--- config.mk ---
export PLATFORM = asap7
export DESIGN_NAME = instr_fetch_unit
export DESIGN_NICKNAME = d
export VERILOG_FILES = /design/src/rtl/instr_fetch_unit.sv
export SDC_FILE = /design/constraint.sdc
export NUM_CORES = 1
export LEC_CHECK = 0
export ABC_AREA = 0
export ABC_CLOCK_PERIOD_IN_PS = 235
export BUFFER_PORTS_ARGS = -buffer_cell BUFx2_ASAP7_75t_R
export CORE_UTILIZATION = 53
export CORNER = BC
export CTS_CLUSTER_DIAMETER = 10
export DETAILED_ROUTE_END_ITERATION = 12
export PLACE_DENSITY_LB_ADDON = 0.08
export SETUP_SLACK_MARGIN = 40.0
export SLEW_MARGIN = 0
export SYNTH_ARGS = -nofsm -noshare
export SYNTH_HDL_FRONTEND = slang
export SYNTH_SLANG_ARGS = --single-unit
--- constraint.sdc ---
# times in ps, capacitances in fF
create_clock -name clk -period 235 [get_ports clk]
set_input_delay 23.5 -clock clk [delete_from_list [all_inputs] [get_ports clk]]
set_output_delay 23.5 -clock clk [all_outputs]
set_load 10 [all_outputs]
--- src/rtl/instr_fetch_unit.sv ---
// Instruction fetch unit. It owns the PC, issues word fetches and buffers responses in a prefetch FIFO.
// It redirects on taken branches. Define FETCH_STATS_EN to add the issue/flush statistics counters.
module instr_fetch_unit #(
    parameter logic [31:0] RESET_PC = 32'h0000_0000,
    parameter int          DEPTH    = 2
) (
    input  logic        clk,
    input  logic        rst,
    output logic        imem_req,
    output logic [31:0] imem_addr,
    input  logic        imem_valid,
    input  logic [31:0] imem_rdata,
    input  logic        redirect,
    input  logic [31:0] redirect_pc,
    output logic        instr_valid,
    input  logic        instr_ready,
    output logic [31:0] instr,
    output logic [31:0] instr_pc
`ifdef FETCH_STATS_EN
    ,
    output logic [15:0] stat_issued,
    output logic [15:0] stat_flushed
`endif
);

    localparam int PW = (DEPTH > 1) ? $clog2(DEPTH) : 1;
    localparam int CW = $clog2(DEPTH) + 1;
    localparam logic [CW:0] DEPTH_C = (CW+1)'(DEPTH);

    typedef logic [PW-1:0] ptr_t;
    typedef logic [CW-1:0] cnt_t;

    logic [31:0] fetch_pc_q, fetch_pc_d;
    cnt_t        in_flight_q, in_flight_d;
    cnt_t        discard_q, discard_d;

    ptr_t        pcq_rd_q, pcq_rd_d;
    ptr_t        pcq_wr_q, pcq_wr_d;
    logic [31:0] pcq_pc_q [DEPTH];
    logic [31:0] pcq_pc_d [DEPTH];

    cnt_t        fifo_cnt_q, fifo_cnt_d;
    ptr_t        fifo_rd_q, fifo_rd_d;
    ptr_t        fifo_wr_q, fifo_wr_d;
    logic [31:0] fifo_instr_q [DEPTH];
    logic [31:0] fifo_instr_d [DEPTH];
    logic [31:0] fifo_pc_q [DEPTH];
    logic [31:0] fifo_pc_d [DEPTH];

    logic        resp;
    logic        resp_drop;
    logic        push;
    logic        pop;
    logic        issue;
    logic [CW:0] occ;

    // Output side: the FIFO head is the instruction offered to the datapath.
    always_comb begin
        instr_valid = (fifo_cnt_q != '0);
        instr       = '0;
        instr_pc    = '0;
        if (instr_valid) begin
            instr    = fifo_instr_q[fifo_rd_q];
            instr_pc = fifo_pc_q[fifo_rd_q];
        end
    end

    // Occupancy counts the slot freed by this cycle's pop, so a 1-cycle memory streams without bubbles.
    always_comb begin
        resp      = imem_valid && (in_flight_q != '0);
        resp_drop = resp && (discard_q != '0);
        pop       = instr_valid && instr_ready && !redirect;
        push      = resp && !resp_drop && !redirect;
        occ       = {1'b0, in_flight_q} + {1'b0, fifo_cnt_q} - (CW+1)'(pop);
        issue     = rst && !redirect && (occ < DEPTH_C);
        imem_req  = issue;
        imem_addr = fetch_pc_q;
    end

    always_comb begin
        fetch_pc_d   = fetch_pc_q;
        in_flight_d  = in_flight_q + cnt_t'(issue) - cnt_t'(resp);
        discard_d    = discard_q - cnt_t'(resp_drop);
        pcq_rd_d     = pcq_rd_q;
        pcq_wr_d     = pcq_wr_q;
        pcq_pc_d     = pcq_pc_q;
        fifo_cnt_d   = fifo_cnt_q;
        fifo_rd_d    = fifo_rd_q;
        fifo_wr_d    = fifo_wr_q;
        fifo_instr_d = fifo_instr_q;
        fifo_pc_d    = fifo_pc_q;

        if (issue) begin
            fetch_pc_d         = fetch_pc_q + 32'd4;
            pcq_pc_d[pcq_wr_q] = fetch_pc_q;
            pcq_wr_d           = pcq_wr_q + ptr_t'(1);
        end
        // Every accepted response retires one in-flight PC, whether kept or dropped.
        if (resp) begin
            pcq_rd_d = pcq_rd_q + ptr_t'(1);
        end

        if (redirect) begin
            fetch_pc_d = {redirect_pc[31:2], 2'b00};
            discard_d  = in_flight_d;
            fifo_cnt_d = '0;
            fifo_rd_d  = '0;
            fifo_wr_d  = '0;
        end else begin
            if (push) begin
                fifo_instr_d[fifo_wr_q] = imem_rdata;
                fifo_pc_d[fifo_wr_q]    = pcq_pc_q[pcq_rd_q];
                fifo_wr_d               = fifo_wr_q + ptr_t'(1);
            end
            if (pop) begin
                fifo_rd_d = fifo_rd_q + ptr_t'(1);
            end
            fifo_cnt_d = fifo_cnt_q + cnt_t'(push) - cnt_t'(pop);
        end
    end

    always_ff @(posedge clk or negedge rst) begin
        if (!rst) begin
            fetch_pc_q  <= RESET_PC;
            in_flight_q <= '0;
            discard_q   <= '0;
            pcq_rd_q    <= '0;
            pcq_wr_q    <= '0;
            fifo_cnt_q  <= '0;
            fifo_rd_q   <= '0;
            fifo_wr_q   <= '0;
        end else begin
            fetch_pc_q  <= fetch_pc_d;
            in_flight_q <= in_flight_d;
            discard_q   <= discard_d;
            pcq_rd_q    <= pcq_rd_d;
            pcq_wr_q    <= pcq_wr_d;
            fifo_cnt_q  <= fifo_cnt_d;
            fifo_rd_q   <= fifo_rd_d;
            fifo_wr_q   <= fifo_wr_d;
        end
    end

    // Storage arrays carry no reset; the pointers and counts above decide what is valid.
    always_ff @(posedge clk) begin
        pcq_pc_q     <= pcq_pc_d;
        fifo_instr_q <= fifo_instr_d;
        fifo_pc_q    <= fifo_pc_d;
    end

`ifdef FETCH_STATS_EN
    logic [15:0] stat_issued_q, stat_issued_d;
    logic [15:0] stat_flushed_q, stat_flushed_d;
    logic [CW:0] flush_n;
    logic [16:0] flush_sum;

    // Pending discards were already counted by the redirect that created them.
    always_comb begin
        flush_n        = {1'b0, fifo_cnt_q} + {1'b0, in_flight_q} - {1'b0, discard_q};
        flush_sum      = {1'b0, stat_flushed_q} + 17'(flush_n);
        stat_issued_d  = stat_issued_q;
        stat_flushed_d = stat_flushed_q;
        if (issue && (stat_issued_q != 16'hFFFF)) begin
            stat_issued_d = stat_issued_q + 16'd1;
        end
        if (redirect) begin
            stat_flushed_d = flush_sum[16] ? 16'hFFFF : flush_sum[15:0];
        end
    end

    always_ff @(posedge clk or negedge rst) begin
        if (!rst) begin
            stat_issued_q  <= '0;
            stat_flushed_q <= '0;
        end else begin
            stat_issued_q  <= stat_issued_d;
            stat_flushed_q <= stat_flushed_d;
        end
    end

    assign stat_issued  = stat_issued_q;
    assign stat_flushed = stat_flushed_q;
`endif

endmodule
==> metrics.txt, run 1 <==
final hold violation count=0; Via density=6.927; Top delay family on crit path=simple AND/OR/NAND/NOR gates; Port Buffers=160; NumNets Final=1,758; synth unique cells=38; crit start category=register; GRT overflow=0; slowest stage cell, crit path=DFFASRHQNx1; crit path from=fifo_cnt_q[1]$_DFF_PN0_; Worst Path Buf+Inv=3; GRT Total Usage=0.1194; largest net degree at the start of global routing=53; Pre-antenna DRT Iters=4; crit end category=primary output; Setup Skew=5.584 ps; peak fanout along the critical path=7; Worst Tran Pin Value=109.0 ps; syn avg cell area=0.1285 sq um; DR vias=12,680; outcome=finished, violations left; simple-gate share of the synthesized area=0.2203; r2r worst-path depth=10; hold path cells=5; Area growth syn-to-layout=38.27%; Synth Cell Area=155.2 sq um; post-synthesis cell count=1,208; # H-tree levels=1; CTS Sinks=224; final std cells w/o fill=1,831; die height=19.11 um; Hold Path End=imem_addr[10]$_DFFE_PN0P_; overall power=7.708 mW; cell area after layout=214.6 sq um; Synth Warn #=1; first-pass GRT wire length=5731 um; Final TNS setup=-1024 ps; launch point of the worst reg-to-reg path=fifo_cnt_q[1]$_DFF_PN0_; r2r endpoint=imem_addr[25]$_DFFE_PN0P_; number of diodes=0; top_reg_cell synth=DFFHQNx1; WL per Instance=2.101 um; register area share after synthesis=0.4434; leading area contributor after synthesis=DFFHQNx1; DP Cell Count=1,496; Adder-Cell Fraction of Synth Area=0; setup slack, reg-to-reg=-4 ps; die footprint=365.3 sq um; fin crit period=254.3 ps; most used cell along the critical path=BUFx12f; worst hold path startpoint=redirect_pc[10]; CTS tree=built; vias in the first global route=11,520; Rel. slew slack=0.6595; Hold WC Path Type=in -> reg; total CTS buffers=26; Root Buffer=BUFx4; Routed Antenna Nets=0; starting DRC count in detailed routing=284; Max Clock Freq=3932 MHz; clk buf depth=3; die width=19.11 um; Core ar.=290.3 sq um; LEAKAGE=145.8 nW; crit share post-route=1.082; IO Pins=167; crit path setup slack, layout=-19.33 ps; Clock Latency Late Sink=72 ps; cell-by-cell trace of the critical path=AOI21x1 -> OR3x1 -> OR3x2 -> INVx6 -> BUFx12f -> BUFx12f; max-cap viol count=0; Post-Place Cell Area=172.1 sq um; crit path DAT=231 ps; Starting Density=0.5347; fin. max-slew vios=0; final wirelength=3847 um; top cells by area, synth=DFFHQNx1, DFFASRHQNx1, AO21x1, NAND2x1, OA211x2; worst path required time=212 ps; failing checks=negative setup slack; CP max stage delay=50 ps; #FFs+latches synth=224; top cell type's share of synthesized area=0.3457; PD cells=35,920 nW/um^2; Compound-Gate Fraction of Synth Area=0.2396; Placement Setup Slack=14.13 ps; Placer Congestion=0.5374; final count of negative-setup-slack endpoints=73; drc violations=0; Clk pin slew, worst setup/hold paths=12 ps; xor and xnor area share after synthesis=0.006200; Post-DP HPWL=2094 um; largest family of logic cells by synthesized area=compound AO/OA/AOI/OAI gates; Post-synth ARST share=0.1786; Hold WS=4.209 ps; cell row count=63; maximum VDD drop=15,630 uV; post-layout util=0.7394; RSZ-0062 raised after global routing=yes; share of layout cells above drive strength 1=0.5044; Worst Setup Path Type=reg -> out
[metal layers]
layer  wire length, um  GRT usage  vias to the layer above  share of wire
M2                1423     0.2804                     6791           0.37
M4                 398    0.02602                      128           0.10
M1                   -          -                     4932              -
M5                 115    0.02294                        0          0.030
M7                   0          0                        -              0
M3                1909     0.2502                      833           0.50
M6                   0          0                        0              0
[synth_stat cells (2+ instances only)]
cell type / number
XNOR2x2: 6
OA21x2: 67
OR3x1: 27
AOI21x1: 35
BUFx6f: 5
OR5x1: 2
DFFASRHQNx1: 40
AO221x1: 13
AND2x2: 70
AO21x1: 154
AND3x1: 36
BUFx3: 10
NOR2x1: 76
AND4x1: 13
AO22x1: 2
BUFx2: 86
OR2x2: 8
OAI21x1: 4
DFFHQNx1: 184
OR4x1: 12
AOI211x1: 3
INVx1: 133
AO32x1: 9
NAND2x1: 129
INVx3: 2
OA211x2: 67
NOR3x1: 4
[sequential cells by signal, indices dropped and copies added, names as in the netlist]
signal	cells
fifo_instr_q	64
fifo_pc_q	60
pcq_pc_q	60
imem_addr	30
discard_q	2
fifo_cnt_q	2
in_flight_q	2
fifo_rd_q	1
fifo_wr_q	1
pcq_rd_q	1
pcq_wr_q	1
[tightest hold or removal path, delay by kind of cell]
kind / cells / cell delay (ps)
buffers and inverters: 4 / 47
AO/OA/AOI/OAI: 1 / 18
[cells in the final DEF (no fill, tap or decap), drive strengths merged]
cell type	count
AO221	14
AO211	1
AO22	2
NOR3	4
XNOR2	6
NOR2	76
AO32	9
OA31	1
AND2	70
AO21	154
INV	138
NAND3	1
OR2	8
BUF	552
OAI21	4
AND3	38
OR3	28
AOI211	3
AO222	1
NAND2	129
OR4	13
OA21	67
OR5	2
TIELO	4
OA211	67
TIEHI	40
AOI21	35
DFFASRHQN	40
AND4	13
AND5	1
DFFHQN	184
[cells by family after synthesis]
family | after synthesis
other cells | 2
simple gates | 381
flops | 224
compound gates | 358
buf+inv | 237
xor+xnor | 6
[what timing repair did]
action / in CTS / in global routing
pin swaps: 11 / 34
gates cloned: 15 / 8
resized for setup: 232 / 135
hold endpoints to repair: 141 / 11
hold buffers: 219 / 8
setup buffers: 27 / 14
setup endpoints to repair: 272 / 301
[where the power goes]
part / internal (mW) / switching [mW]
clock: 0.619 / 0.512
sequential: 2.51 / 0.465
combinational: 1.78 / 1.82
total: 4.91 / 2.80
[layout make-up]
type	count	area [sq um]
multi-input combinational	747	76.85
fill	1426	75.66
sequential	224	68.82
timing repair buffer	511	51.13
inverter	135	6.094
clock buffer	41	5.905
tap	126	3.674
tie	44	1.925
clock inverter	3	0.2041
[worst max path at each step]
stage / to / depth (start not counted)
6_report: imem_req / 6
5_1_grt: instr_pc[2] / 5
4_1_cts: imem_req / 6
3_5_place_dp: fifo_instr_q[57]$_DFFE_PP_ / 6
3_3_place_gp: fifo_instr_q[57]$_DFFE_PP_ / 6
2_1_floorplan: imem_addr[23]$_DFFE_PN0P_ / 8
Power figures use the tool's default switching activity.
==> run 2, diff against run 1 <==
--- a/config.mk
+++ b/config.mk
@@ -5,7 +5,7 @@
 export SDC_FILE = /design/constraint.sdc
 export NUM_CORES = 1
 export LEC_CHECK = 0
-export ABC_AREA = 0
+export ABC_AREA = 1
 export ABC_CLOCK_PERIOD_IN_PS = 235
 export BUFFER_PORTS_ARGS = -buffer_cell BUFx2_ASAP7_75t_R
 export CORE_UTILIZATION = 53
==> run 2 against run 1 <==
The flow still finishes with violations (negative setup slack). Global-route usage decreased by 0.19 points. Synthesized area is 5.1% higher. Flip-flop and latch count unchanged. Critical endpoint is now instr[0]. Clock skew down 0.81 ps.
==> metrics.txt, run 2 <==
IO Pins=167; RSZ-0062 raised after global routing=yes; LEAKAGE=166.0 nW; CTS Sinks=224; Root Buffer=BUFx4; clk buf depth=3; Hold WS=4.201 ps; fin crit period=260.9 ps; Core ar.=302.3 sq um; drc violations=0; PD cells=35,660 nW/um^2; WL per Instance=2.128 um; final std cells w/o fill=2,009; #FFs+latches synth=224; post-layout util=0.7993; Hold WC Path Type=in -> reg; Rel. slew slack=0.6903; Placer Congestion=0.5292; leading area contributor after synthesis=DFFHQNx1; vias in the first global route=11,830; outcome=finished, violations left; final hold violation count=0; crit path setup slack, layout=-25.87 ps; Pre-antenna DRT Iters=6; Routed Antenna Nets=0; top_reg_cell synth=DFFHQNx1; Fill cells=1,280; CP max stage delay=44 ps; post-synthesis cell count=1,264; Via density=6.691; Synth Cell Area=163.1 sq um; Starting Density=0.5394; number of diodes=0; cell row count=64; cell-by-cell trace of the critical path=BUFx3 -> NAND2x2 -> INVx5 -> BUFx12f -> AO21x1 -> AOI21x1 -> BUFx6f; Clock Latency Late Sink=72 ps; largest net degree at the start of global routing=64; slowest stage cell, crit path=DFFASRHQNx1; Largest regs=fifo_instr_q: 64 flops, fifo_pc_q: 60 flops, pcq_pc_q: 60 flops; Post-DP HPWL=2059 um; Placement Setup Slack=15.02 ps; Clk pin slew, worst setup/hold paths=12 ps; die height=19.54 um; Synth Warn #=1; Setup Skew=4.770 ps; most numerous cell in the Yosys netlist=NOR2x1; GRT Total Usage=0.1174; failing checks=negative setup slack; starting DRC count in detailed routing=233; fin. max-slew vios=0; Worst Setup Path Type=reg -> out; register with the most flip-flops=fifo_instr_q; overall power=8.619 mW; crit end category=primary output; crit start category=register; most frequent cells in the layout=BUFx2, AO21x1, NOR2x1; commonest non-fill, non-tap cell in the layout=BUFx2; first-pass GRT wire length=5958 um; Worst Tran Pin Value=99.12 ps; Largest register FFs=64; register area share after synthesis=0.4220; Final TNS setup=-1375 ps; NumNets Final=1,932; cell area after layout=241.7 sq um; final wirelength=4276 um; maximum VDD drop=8564 uV; Post-Place Cell Area=178.6 sq um; Port Buffers=160; share of layout cells above drive strength 1=0.4965; GRT overflow=0; die width=19.54 um; synth unique cells=26; max-cap viol count=0; die footprint=381.9 sq um; CTS tree=built; top cell type's share of synthesized area=0.3290; worst path required time=212 ps; crit share post-route=1.110; top cells by area, synth=DFFHQNx1, NOR2x1, AO21x1, DFFASRHQNx1, AOI21x1; final count of negative-setup-slack endpoints=64; Post-synth ARST share=0.1786; peak fanout along the critical path=10; syn avg cell area=0.1290 sq um; crit path DAT=237 ps; top cells by count, synth=NOR2x1, AO21x1, DFFHQNx1; total CTS buffers=26; DR vias=13,440; DP Cell Count=1,542; Area growth syn-to-layout=48.19%; # H-tree levels=1; Max Clock Freq=3833 MHz
==> run 2: changes by cell type after synthesis, moves of 31 or more <==
cell,delta
AND2x2,-39
AO21x1,+74
AOI21x1,+57
INVx1,-59
NAND2x1,-80
NOR2x1,+239
OA211x2,-67
OAI21x1,+31
==> run 2: worst max-delay path, delay by kind of cell, from the launching register on <==
family                 cells  cell delay, ps
AO/OA/AOI/OAI              2              32
buffers and inverters      4              68
flip-flops                 1              44
AND/OR/NAND/NOR            1              13
==> run 2: cells by family after synthesis <==
kind of cell | synth area share
AOI/OAI and AO/OA | 0.2538
other | 0.0005364
and+or+nand+nor | 0.2379
DFF | 0.4220
xor gates and xnor gates | 0.01770
buffers and inverters | 0.06804
==> run 2: routing by layer <==
layer,share of wire,GRT usage,wire (um),up-vias
M1,-,-,-,5238
M2,0.36,0.2820,1532,7231
M3,0.52,0.2413,2206,861
M4,0.10,0.02666,441,113
M5,0.022,0.01977,95,0
M6,0,0,0,0
M7,0,0,0,-
==> run 2: repair_timing <==
action,CTS,global route
setup buffers,64,73
hold endpoints to repair,140,2
gates resized for setup,361,217
hold buffers,230,1
gates cloned,27,26
setup endpoints to repair,259,295
pin swaps,68,53
==> run 2: where the power goes <==
group | switching [mW] | internal, mW
logic | 2.09 | 2.14
clock network | 0.518 | 0.649
registers | 0.606 | 2.61
total | 3.22 | 5.40
==> run 2: worst paths after layout <==
path	startpoint	endpoint	cells after the start	slack, ps
max	fifo_cnt_q[1]$_DFF_PN0_	instr[0]	7	-26
min	imem_rdata[15]	fifo_instr_q[47]$_DFFE_PP_	5	4
max reg2reg	fifo_cnt_q[0]$_DFF_PN0_	discard_q[0]$_DFF_PN0_	11	3
min reg2reg	pcq_pc_q[54]$_DFFE_PP_	pcq_pc_q[54]$_DFFE_PP_	2	46
max in group asynchronous	rst	imem_addr[5]$_DFFE_PN0P_	6	174
min in group asynchronous	rst	imem_addr[9]$_DFFE_PN0P_	5	7
==> run 2: layout make-up <==
class	instances	area, sq um	area share
multi-input combinational	867	90.41	0.3741
sequential	224	68.82	0.2848
timing repair buffer	614	65.67	0.2717
clock buffer	44	6.255	0.02588
inverter	85	4.666	0.01931
tap	128	3.732	0.01544
tie	44	1.925	0.007964
clock inverter	2	0.1021	0.0004223
timing repair inverter	1	0.08748	0.0003620
